File: src/rtl/exec_sequencer.sv
// Multi-cycle fetch/decode/execute control FSM for the RV32 core.
// Optional performance counters are built only when EXEC_PERF_COUNTERS_EN is defined.
module exec_sequencer #(
  parameter int              XLEN     = 32,
  parameter logic [XLEN-1:0] RESET_PC = '0
) (
  input  logic            clk,
  input  logic            reset_n,
  output logic            imem_request,
  output logic [XLEN-1:0] imem_address,
  input  logic            imem_ready,
  input  logic [XLEN-1:0] imem_data,
  output logic [XLEN-1:0] instruction,
  output logic [XLEN-1:0] program_counter,
  output logic            branch_enable_n,
  output logic            arith_enable_n,
  input  logic            load_new_program_counter,
  input  logic [XLEN-1:0] new_program_counter,
  output logic            register_write_enable,
  output logic            retired,
  output logic            illegal_instruction,
  output logic            misaligned_fault,
  output logic            halted,
  output logic [31:0]     cycle_count,
  output logic [31:0]     retire_count
);

  typedef enum logic [2:0] {
    S_FETCH,
    S_DECODE,
    S_SELECT,
    S_RESOLVE,
    S_HALT
  } state_e;

  typedef enum logic [1:0] {
    UNIT_NONE,
    UNIT_BRANCH,
    UNIT_ARITH
  } unit_e;

  localparam logic [6:0] OPC_BRANCH = 7'b1100011;
  localparam logic [6:0] OPC_OP_IMM = 7'b0010011;
  localparam logic [6:0] OPC_OP     = 7'b0110011;

  state_e          state_q, state_d;
  unit_e           unit_q, unit_d;
  logic [XLEN-1:0] pc_q, pc_d;
  logic [XLEN-1:0] instr_q, instr_d;
  logic            started_q;
  logic            illegal_q, illegal_d;
  logic            misaligned_q, misaligned_d;

  logic            exec_window;
  logic            redirect_fault;
  logic [6:0]      opcode;

  assign opcode         = instr_q[6:0];
  assign exec_window    = (state_q == S_SELECT) || (state_q == S_RESOLVE);
  assign redirect_fault = load_new_program_counter && (new_program_counter[1:0] != 2'b00);

  always_ff @(posedge clk or negedge reset_n) begin
    if (!reset_n) begin
      state_q      <= S_FETCH;
      unit_q       <= UNIT_NONE;
      pc_q         <= RESET_PC;
      instr_q      <= '0;
      started_q    <= 1'b0;
      illegal_q    <= 1'b0;
      misaligned_q <= 1'b0;
    end else begin
      state_q      <= state_d;
      unit_q       <= unit_d;
      pc_q         <= pc_d;
      instr_q      <= instr_d;
      started_q    <= 1'b1;
      illegal_q    <= illegal_d;
      misaligned_q <= misaligned_d;
    end
  end

  // Redirect inputs are only looked at in S_RESOLVE so floating values from idle units never leak in.
  always_comb begin
    state_d      = state_q;
    unit_d       = unit_q;
    pc_d         = pc_q;
    instr_d      = instr_q;
    illegal_d    = illegal_q;
    misaligned_d = misaligned_q;
    case (state_q)
      S_FETCH: begin
        if (started_q && imem_ready) begin
          instr_d = imem_data;
          state_d = S_DECODE;
        end
      end
      S_DECODE: begin
        if (opcode == OPC_BRANCH) begin
          unit_d  = UNIT_BRANCH;
          state_d = S_SELECT;
        end else if ((opcode == OPC_OP_IMM) || (opcode == OPC_OP)) begin
          unit_d  = UNIT_ARITH;
          state_d = S_SELECT;
        end else begin
          unit_d    = UNIT_NONE;
          illegal_d = 1'b1;
          state_d   = S_HALT;
        end
      end
      S_SELECT: begin
        state_d = S_RESOLVE;
      end
      S_RESOLVE: begin
        unit_d = UNIT_NONE;
        if (redirect_fault) begin
          misaligned_d = 1'b1;
          state_d      = S_HALT;
        end else begin
          pc_d    = load_new_program_counter ? new_program_counter : (pc_q + XLEN'(4));
          state_d = S_FETCH;
        end
      end
      S_HALT: begin
        state_d = S_HALT;
      end
      default: begin
        state_d = S_HALT;
      end
    endcase
  end

  assign imem_request          = (state_q == S_FETCH) && started_q;
  assign imem_address          = pc_q;
  assign instruction           = instr_q;
  assign program_counter       = pc_q;
  assign branch_enable_n       = !(exec_window && (unit_q == UNIT_BRANCH));
  assign arith_enable_n        = !(exec_window && (unit_q == UNIT_ARITH));
  assign register_write_enable = (state_q == S_RESOLVE) && (unit_q == UNIT_ARITH);
  assign retired               = (state_q == S_RESOLVE) && !redirect_fault;
  assign illegal_instruction   = illegal_q;
  assign misaligned_fault      = misaligned_q;
  assign halted                = (state_q == S_HALT);

`ifdef EXEC_PERF_COUNTERS_EN
  logic [31:0] cycle_q;
  logic [31:0] retire_q;

  always_ff @(posedge clk or negedge reset_n) begin
    if (!reset_n) begin
      cycle_q  <= '0;
      retire_q <= '0;
    end else begin
      if (state_q != S_HALT) cycle_q <= cycle_q + 32'd1;
      if (retired)           retire_q <= retire_q + 32'd1;
    end
  end

  assign cycle_count  = cycle_q;
  assign retire_count = retire_q;
`else
  assign cycle_count  = 32'd0;
  assign retire_count = 32'd0;
`endif

  // Structural invariants of the sequencer's outputs.
  a_single_enable: assert property (@(posedge clk) disable iff (!reset_n)
    !(!branch_enable_n && !arith_enable_n));
  a_request_held: assert property (@(posedge clk) disable iff (!reset_n)
    (imem_request && !imem_ready) |=> (imem_request && $stable(imem_address)));
  a_halt_sticky: assert property (@(posedge clk) disable iff (!reset_n)
    halted |=> halted);

endmodule

File: config.mk
export PLATFORM = asap7
export DESIGN_NAME = exec_sequencer
export DESIGN_NICKNAME = d
export VERILOG_FILES = /design/src/rtl/exec_sequencer.sv
export SDC_FILE = /design/constraint.sdc
export NUM_CORES = 1
export LEC_CHECK = 0
export ABC_AREA = 1
export BUFFER_PORTS_ARGS = -buffer_cell BUFx2_ASAP7_75t_R
export CORE_AREA = 1 1 12.6 12.8
export CORNER = BC
export DETAILED_ROUTE_END_ITERATION = 8
export DIE_AREA = 0 0 13.6 13.8
export MAX_ROUTING_LAYER = M5
export PLACE_DENSITY = 0.92
export SETUP_SLACK_MARGIN = 5.0
export SLEW_MARGIN = 20
export SYNTH_ARGS = -nofsm -noshare
export SYNTH_HDL_FRONTEND = slang
export SYNTH_SLANG_ARGS = --single-unit
File: constraint.sdc
# times in ps, capacitances in fF
create_clock -name clk -period 425 [get_ports clk]
set_input_delay 63.75 -clock clk [delete_from_list [all_inputs] [get_ports clk]]
set_output_delay 63.75 -clock clk [all_outputs]
set_load 0.5 [all_outputs]
==> out/metrics.yaml, run 1 <==
cells_and_area:
  final_common_cell: "BUFx2"
  post-route-util_pct: 63.71
  area_growth_syn_to_layout_pct: 19.80
  layout-drive-gt1-share_pct: 28.21
  nets: 857
  fillers: 754
  diodes: 0
  layout_common_cells: "BUFx2 (171), INVx1 (84), TIEHIx1 (73), DFFASRHQNx1 (72), TIELOx1 (64)"
synthesis:
  synth_area_leader_cell: "DFFASRHQNx1"
  synth_cell_type_count: 34
  netlist_area_um2: 71.36
  ys_warn_count: 1
  synth_area_leaders: "DFFASRHQNx1 (38%), BUFx2 (11%), OAI21x1 (7.5%), NAND2x1 (7.4%), NOR2x1 (6.5%)"
  synth_ff_type: "DFFASRHQNx1"
  ys_ff_latch: 72
  synthArstFlopShare_pct: 100.0
  netlist.area_leader.share_pct: 38.25
  netlist_instances: 583
  synth_seq_area_share_pct: 38.25
  avgSynthCellArea_um2: 0.1224
drt:
  dr.pass1.iters: 2
  vias_per_cell: 6.249
  ant_nets: 0
  drt_iter0_markers: 109
  m4_length_um: 230
  wl_per_cell_um: 1.794
  wl_m2_um: 507
  drc: 0
  wirelength_um: 1579
  vias: 5499
  dr_wl_m3_um: 735
  top_layer: "M5"
hold_path:
  holdPathEnd: "imem_address[26]"
  min-delay-start: "new_program_counter[26]"
  hold_depth: 3
  min_path_type: "in -> reg"
die:
  io_pins: 236
  die-area_um2: 187.7
  die-width_um: 13.60
  die_h_um: 13.80
  core-area_um2: 134.2
  num_rows: 43
  start_util_pct: 53.18
timing:
  grt_setup_unrepaired: "no"
  fin_worst_skew_ps: 3.114
  maxSlewViolCount: 0
  relSlewSlack_pct: 44.60
  worstMarginPinSlew_ps: 177.3
  fin_crit_sh_pct: 70.55
  finalSetupTns_ps: 0
  layout_min_cycle_time_ps: 299.8
  hold_violations: 0
  max_freq_mhz: 3335
  final-setup-viol-count: 0
critical_path:
  regToRegStartpoint: "state_q[0]"
  cp_data_arrival_time_ps: 236
  ff2ff_path_depth: 5
  crit_chain: "INVx1 -> NOR2x1 -> AND3x1 -> BUFx2"
  path_buf_inv: 2
  critPathSlowestCell: "AND3x1"
  startpoint_type: "flop"
  endpoint_kind: "output pin"
  critPathMaxStageDelay_ps: 66
  worstPathRequired_ps: 361
  critPathKind: "reg -> out"
  r2r-end: "instruction[1]"
  critical-path-top-delay-family: "simple AND/OR/NAND/NOR gates"
  critPathMaxFanout: 15
  r2r_slack_ps: 188
pwr:
  vdd_drop_max_mv: 3.931
  p_per_area_nw_per_um2: 8509
  p_leak_nw: 41.49
global_routing:
  grt_overflow_total: 0
  grt_pass1_wl_um: 2460
  grt_pass1_vias: 5245
  grt_max_degree: 51
  track_usage_pct: 13.50
cts:
  cts.sinks: 72
  clk_latency_ps: 48
  cts-resized-gates: 0
  clk_pin_slew_ps: 19
  cts_tree: "built"
  cts_root_buf: "BUFx4"
  htree_levels: 3
  cts_hold_buf: 0
  post-cts-setup-buffers: 0
  cts_buffers: 9
  clock_path_buffers: 2
place:
  dp_hpwl_um: 1270
  port_buffers: 171
  gp_congestion: 0.5882
run_status:
  status: "finished clean"
run:
  maxCapViolCount: 0
## layout make-up
cell class | instances | area [um2] | share of cell area [%]
repair buffers | 177 | 12.99 | 15.20
flip-flops and latches | 72 | 27.29 | 31.93
inverters | 87 | 3.849 | 4.503
tie cells | 137 | 5.992 | 7.010
clock inverters | 6 | 0.5249 | 0.6140
well taps | 86 | 2.508 | 2.934
clock buffers | 10 | 1.094 | 1.279
multi-input cells | 305 | 31.23 | 36.53
## cells in the mapped netlist (3+ instances only)
cell         instances
BUFx2              108
INVx1               84
DFFASRHQNx1         72
NAND2x1             60
NOR2x1              53
OAI21x1             46
AND3x1              38
AO21x1              38
AOI22x1             17
OA21x2               7
AND2x2               6
AOI21x1              6
AO22x1               5
NOR2x2               5
BUFx3                4
OR4x1                4
BUFx6f               3
INVx2                3
NAND3x1              3
XOR2x2               3
## flip-flops by register name, summed over array words and instances, names as in the netlist
register             flops
illegal_instruction      1
unit_q                   2
state_q                  3
misaligned_fault         1
started_q                1
imem_address            32
instruction             32
## worst reg2reg max path, stage by stage, from the launching register on
cell,delay [ps]
DFFASRHQNx1,63
AND3x1,19
BUFx3,28
NAND2x1,49
BUFx3,35
AO21x1,29
## metrics by stage
stage               hold WS [ps]  cell area, um2  instances  total power [W]  setup slack [ps]
floorplan                  38.87           77.26        718        0.0004738             224.9
global placement           40.70           83.86        864        0.0005577             157.0
detailed placement         40.51           83.86        864        0.0005607             154.9
CTS                        23.38           85.48        880        0.0007292             123.4
global route               21.67           85.48        880        0.0007536             115.2
finish                     24.22           85.48        880        0.0007274             125.2
## worst max-delay path by stage
stage,slack (ps),cells after the start,start,to
finish,125,4,state_q[2],retired
floorplan,225,5,state_q[2],retired
global route,115,4,state_q[2],retired
detailed placement,155,4,load_new_program_counter,retired
CTS,123,4,state_q[2],retired
global placement,157,4,load_new_program_counter,retired
## routing by layer
layer  GRT usage [%]  vias up
M6                 -        0
M1                 -     2030
M3             19.65      475
M7                 -        -
M4             5.155      149
M2             21.57     2845
M5             4.916        0
## report_power, final
group	switching [W]	total (W)	internal, W	leakage [nW]
combinational	0.000129	0.000253	0.000125	32.5
sequential	0.0000226	0.000302	0.000280	7.81
clock	0.000102	0.000172	0.0000702	1.23
## logic make-up (layout without fill, tap and decap cells)
| logic type | after synthesis | after routing | synth area share [%] |
|---|---|---|---|
| compound gates | 126 | 126 | 20.15 |
| xor+xnor | 4 | 4 | 0.9195 |
| buf+inv | 204 | 280 | 17.86 |
| flops | 72 | 72 | 38.25 |
| other cells | 2 | 137 | 0.1226 |
| simple gates | 175 | 175 | 22.70 |
No activity file was read; power rests on OpenSTA's default activity.
==> run 2, diff against run 1 <==
- CORE_AREA: 1 1 12.6 12.8 -> 1 1 13.1 13.3
- DIE_AREA: 0 0 13.6 13.8 -> 0 0 14.1 14.3
- PLACE_DENSITY: 0.92 -> 0.86
- clock period: 425 -> 300 ps (I/O delays scaled with it)
==> out/metrics.yaml, run 2 (synthesis gave the netlist of run 1 again) <==
drt:
  ant_nets: 0  # unchanged
  drt_iter0_markers: 89  # was 109
  wirelength_um: 1618  # was 1579 um
  dr.pass1.iters: 4  # was 2
  vias_per_cell: 6.158  # was 6.249
  vias: 5456  # was 5499
  drc: 0  # unchanged
  wl_per_cell_um: 1.826  # was 1.794 um
hold_path:
  min-delay-start: "new_program_counter[26]"  # unchanged
  min_path_type: "in -> reg"  # unchanged
  hold_depth: 3  # unchanged
  holdPathEnd: "imem_address[26]"  # unchanged
critical_path:
  startpoint_type: "flop"  # unchanged
  path_buf_inv: 2  # unchanged
  critPathMaxStageDelay_ps: 53  # was 66 ps
  critPathSlowestCell: "DFFASRHQNx1"  # was AND3x1
  r2r_slack_ps: 82  # was 188 ps
  critical-path-top-delay-family: "simple AND/OR/NAND/NOR gates"  # unchanged
  endpoint_kind: "output pin"  # unchanged
  critPathMaxFanout: 9  # was 15
  regToRegStartpoint: "state_q[2]"  # was state_q[0]
  critPathKind: "reg -> out"  # unchanged
  worstPathRequired_ps: 255  # was 361 ps
  crit_chain: "INVx1 -> NOR2x1 -> AND3x1 -> BUFx2"  # unchanged
  ff2ff_path_depth: 6  # was 5
  cp_data_arrival_time_ps: 213  # was 236 ps
  r2r-end: "imem_address[3]"  # was instruction[1]
die:
  io_pins: 236  # unchanged
  start_util_pct: 48.77  # was 53.18%
  die-area_um2: 201.6  # was 187.7 um2
  num_rows: 45  # was 43
  core-area_um2: 146.3  # was 134.2 um2
  die-width_um: 14.10  # was 13.60 um
  die_h_um: 14.30  # was 13.80 um
global_routing:
  grt_max_degree: 44  # was 51
  track_usage_pct: 12.85  # was 13.50%
  grt_pass1_vias: 5212  # was 5245
  grt_overflow_total: 0  # unchanged
  grt_pass1_wl_um: 2533  # was 2460 um
cells_and_area:
  final_common_cell: "BUFx2"  # unchanged
  diodes: 0  # unchanged
  post-route-util_pct: 58.71  # was 63.71%
  nets: 859  # was 857
  fin_cells: 886  # was 880
  area_growth_syn_to_layout_pct: 20.39  # was 19.80%
  postLayoutCellArea_um2: 85.91  # was 85.48 um2
  layout-drive-gt1-share_pct: 28.39  # was 28.21%
  layout_common_cells: "BUFx2 (174), INVx1 (84), TIEHIx1 (73), DFFASRHQNx1 (72), TIELOx1 (64)"  # was BUFx2 (171), INVx1 (84), TIEHIx1 (73), DFFASRHQNx1 (72), TIELOx1 (64)
timing:
  fin_worst_skew_ps: 3.468  # was 3.114 ps
  finalSetupTns_ps: 0  # unchanged
  whs_ps: 7.359  # was 24.22 ps
  final-setup-viol-count: 0  # unchanged
  hold_violations: 0  # unchanged
  grt_setup_unrepaired: "no"  # unchanged
  max_freq_mhz: 3880
  worstMarginPinSlew_ps: 107.7  # was 177.3 ps
  layout_min_cycle_time_ps: 257.8
  fin_crit_sh_pct: 85.92
  maxSlewViolCount: 0  # unchanged
  relSlewSlack_pct: 66.36  # was 44.60%
pwr:
  p_per_area_nw_per_um2: 12130  # was 8509 nW/um2
  vdd_drop_max_mv: 3.149  # was 3.931 mV
  p_leak_nw: 41.88  # was 41.49 nW
cts:
  cts-resized-gates: 0  # unchanged
  cts_tree: "built"  # unchanged
  clk_pin_slew_ps: 17  # was 19 ps
  htree_levels: 3  # unchanged
  cts.sinks: 72  # unchanged
  clock_path_buffers: 2  # unchanged
  cts_buffers: 9  # unchanged
  post-cts-setup-buffers: 0  # unchanged
  clk_latency_ps: 48  # about the same
  cts_hold_buf: 0  # unchanged
  cts_root_buf: "BUFx4"  # unchanged
place:
  place_area_um2: 84.21  # was 83.86 um2
  dp_cells: 870  # was 864
  gp_congestion: 0.5990  # was 0.5882
  port_buffers: 171  # unchanged
  dp_hpwl_um: 1310  # was 1270 um
run_status:
  status: "finished clean"  # unchanged
run:
  maxCapViolCount: 0  # unchanged
## run 2: changes by cell type in the layout (fill, tap and decap cells not counted), sizes merged
cell	change
BUF	+6
INV	-4
## run 2: worst max path at each step
stage	startpoint	to	slack, ps	depth (start not counted)
global placement	load_new_program_counter	imem_address[3]	66	7
detailed placement	load_new_program_counter	imem_address[3]	63	7
global route	state_q[2]	retired	34	4
floorplan	imem_address[2]	imem_address[22]	115	7
CTS	state_q[2]	retired	42	4
finish	state_q[2]	retired	42	4
## run 2: layer usage
metal | vias to the layer above | GRT usage (%) | wire [um]
M6 | 0 | - | 0
M5 | 0 | 3.963 | 89
M4 | 134 | 5.272 | 253
M3 | 474 | 17.99 | 727
M2 | 2815 | 21.65 | 548
M7 | - | - | 0
M1 | 2033 | - | -
## run 2: worst reg2reg max path: cells and delay by family (launching register included)
| kind | cells | stage delay (ps) |
|---|---|---|
| and+or+nand+nor | 2 | 62 |
| buffers and inverters | 2 | 55 |
| DFF | 1 | 53 |
| AOI/OAI and AO/OA | 2 | 37 |
## run 2: metrics by stage
step                      worst slack [ps]   power, W
after detailed placement             62.91  0.0007974
after CTS                            41.94   0.001047
final                                42.24   0.001042
after floorplan                      114.9  0.0006712
after global routing                 33.69   0.001082
after global placement               65.64  0.0007938
## run 2: area by class of cell
cell class | count | area (um2)
clock buffers | 14 | 1.545
fillers | 860 | 60.40
repair buffers | 179 | 13.22
multi-input cells | 305 | 31.23
inverters | 87 | 3.849
flip-flops and latches | 72 | 27.29
well taps | 90 | 2.624
tie cells | 137 | 5.992
clock inverters | 2 | 0.1458
## run 2: power by group
part           total [W]  switching [W]  internal [W]
Sequential      0.000430      0.0000333      0.000397
Combinational   0.000360       0.000182      0.000177
Clock           0.000253       0.000128      0.000125
Total            0.00104       0.000344      0.000698
==> run 3, diff against run 2 <==
==> constraint.sdc (replaced) <==
# times in ps, capacitances in fF
create_clock -name clk -period 300 [get_ports clk]
set_input_delay 45 -clock clk [delete_from_list [all_inputs] [get_ports clk]]
set_output_delay 45 -clock clk [all_outputs]
set_load 1 [all_outputs]
==> out/metrics.yaml, run 3 (synthesis gave the netlist of run 1 again) <==
global_routing:
  grt_overflow_total: 0  # unchanged
  grt_pass1_wl_um: 2545  # was 2533 um
  grt_pass1_vias: 5402  # was 5212
  grt_max_degree: 41  # was 44
  track_usage_pct: 12.89  # was 12.85%
pwr:
  p_per_area_nw_per_um2: 12470  # was 12130 nW/um2
  vdd_drop_max_mv: 4.390  # was 3.149 mV
  p_leak_nw: 42.01  # was 41.88 nW
critical_path:
  cp_data_arrival_time_ps: 215  # was 213 ps
  critPathMaxStageDelay_ps: 53  # about the same
  critPathKind: "reg -> out"  # unchanged
  crit_chain: "INVx1 -> NOR2x1 -> AND3x1 -> BUFx2"  # unchanged
  r2r_slack_ps: 80  # was 82 ps
  startpoint_type: "flop"  # unchanged
  endpoint_kind: "output pin"  # unchanged
  path_buf_inv: 2  # unchanged
  critPathSlowestCell: "DFFASRHQNx1"  # unchanged
  critPathMaxFanout: 9  # unchanged
  critical-path-top-delay-family: "simple AND/OR/NAND/NOR gates"  # unchanged
  worstPathRequired_ps: 255  # about the same
timing:
  layout_min_cycle_time_ps: 260.4  # was 257.8 ps
  fin_worst_skew_ps: 2.869  # was 3.468 ps
  hold_violations: 0  # unchanged
  finalSetupTns_ps: 0  # unchanged
  worstMarginPinSlew_ps: 137.5  # was 107.7 ps
  grt_setup_unrepaired: "no"  # unchanged
  max_freq_mhz: 3841  # was 3880 MHz
  maxSlewViolCount: 0  # unchanged
  fin_crit_sh_pct: 86.79  # was 85.92%
  final-setup-viol-count: 0  # unchanged
  relSlewSlack_pct: 57.03  # was 66.36%
cts:
  clock_path_buffers: 2  # unchanged
  cts.sinks: 72  # unchanged
  post-cts-setup-buffers: 0  # unchanged
  htree_levels: 3  # unchanged
  cts_tree: "built"  # unchanged
  cts_root_buf: "BUFx4"  # unchanged
  clk_pin_slew_ps: 18  # was 17 ps
  cts-resized-gates: 0  # unchanged
  cts_hold_buf: 0  # unchanged
  cts_buffers: 9  # unchanged
  clk_latency_ps: 48  # about the same
drt:
  drt_iter0_markers: 128  # was 89
  vias: 5446  # was 5456
  vias_per_cell: 6.140  # was 6.158
  drc: 0  # unchanged
  wl_m2_um: 539  # was 548 um
  wirelength_um: 1619  # was 1618 um
  m4_length_um: 252  # was 253 um
  wl_per_cell_um: 1.825  # was 1.826 um
  dr.pass1.iters: 4  # unchanged
  dr_wl_m3_um: 733  # was 727 um
  ant_nets: 0  # unchanged
die:
  num_rows: 45  # unchanged
  die-area_um2: 201.6  # unchanged
  io_pins: 236  # unchanged
  start_util_pct: 48.77  # unchanged
  core-area_um2: 146.3  # unchanged
  die-width_um: 14.10  # unchanged
  die_h_um: 14.30  # unchanged
cells_and_area:
  layout_common_cells: "BUFx2 (171), INVx1 (84), TIEHIx1 (73), DFFASRHQNx1 (72), TIELOx1 (64)"  # was BUFx2 (174), INVx1 (84), TIEHIx1 (73), DFFASRHQNx1 (72), TIELOx1 (64)
  regArea_um2: 27.29  # unchanged
  area_growth_syn_to_layout_pct: 20.60  # was 20.39%
  multi_input_area_um2: 31.23  # unchanged
  nets: 860  # was 859
  layout-drive-gt1-share_pct: 28.48  # was 28.39%
  post-route-util_pct: 58.81  # was 58.71%
  diodes: 0  # unchanged
  fillers: 828  # was 860
  final_common_cell: "BUFx2"  # unchanged
run_status:
  status: "finished clean"  # unchanged
place:
  dp_hpwl_um: 1328  # was 1310 um
  gp_congestion: 0.6001  # was 0.5990
  port_buffers: 171  # unchanged
hold_path:
  min_path_type: "in -> reg"  # unchanged
run:
  maxCapViolCount: 0  # unchanged
## run 3: metrics by stage
| step | hold WS, ps | total power [W] | setup WS [ps] | cell area, um2 | cells |
|---|---|---|---|---|---|
| 2_1_floorplan | 28.10 | 0.0006903 | 114.9 | 77.26 | 718 |
| 3_5_place_dp | 40.56 | 0.0008171 | 63.44 | 84.24 | 871 |
| 4_1_cts | 5.558 | 0.001078 | 39.50 | 86.05 | 887 |
| 3_3_place_gp | 40.69 | 0.0008130 | 65.90 | 84.24 | 871 |
| 5_1_grt | 3.748 | 0.001113 | 32.39 | 86.05 | 887 |
| 6_report | 6.460 | 0.001073 | 39.63 | 86.05 | 887 |
## run 3: worst register-to-register path, stage by stage (launching register included)
cell	delay, ps
DFFASRHQNx1	53
INVx1	24
NOR2x1	17
AND3x1	46
BUFx3	30
OA21x2	21
OA21x2	16
## run 3: final cells by class
class                   count  share of cell area, %
repair buffers            180                  15.40
clock buffers              12                  1.745
multi-input cells         305                  36.29
flip-flops and latches     72                  31.72
inverters                  87                  4.473
well taps                  90                  3.050
clock inverters             4                 0.3558
tie cells                 137                  6.964
## run 3: worst paths after layout
| kind | endpoint | startpoint | depth (start not counted) |
|---|---|---|---|
| max | retired | state_q[2] | 4 |
| min | imem_address[23] | new_program_counter[23] | 3 |
| max reg2reg | imem_address[3] | state_q[2] | 6 |
| min reg2reg | imem_address[0] | imem_address[0] | 1 |
| max in group asynchronous | instruction[12] | reset_n | 2 |
| min in group asynchronous | imem_address[0] | reset_n | 1 |
## run 3: power breakdown
group | total, W | switching, W | internal (W)
sequential | 0.000429 | 0.0000326 | 0.000397
combinational | 0.000380 | 0.000203 | 0.000177
clock | 0.000263 | 0.000132 | 0.000131
## run 3: per-layer routing
layer,track usage (%),vias up,share of wire (%)
M1,-,2036,-
M2,20.87,2813,33
M3,18.59,463,45
M7,-,-,0
M4,5.351,134,16
M5,4.084,0,5.7
M6,-,0,0
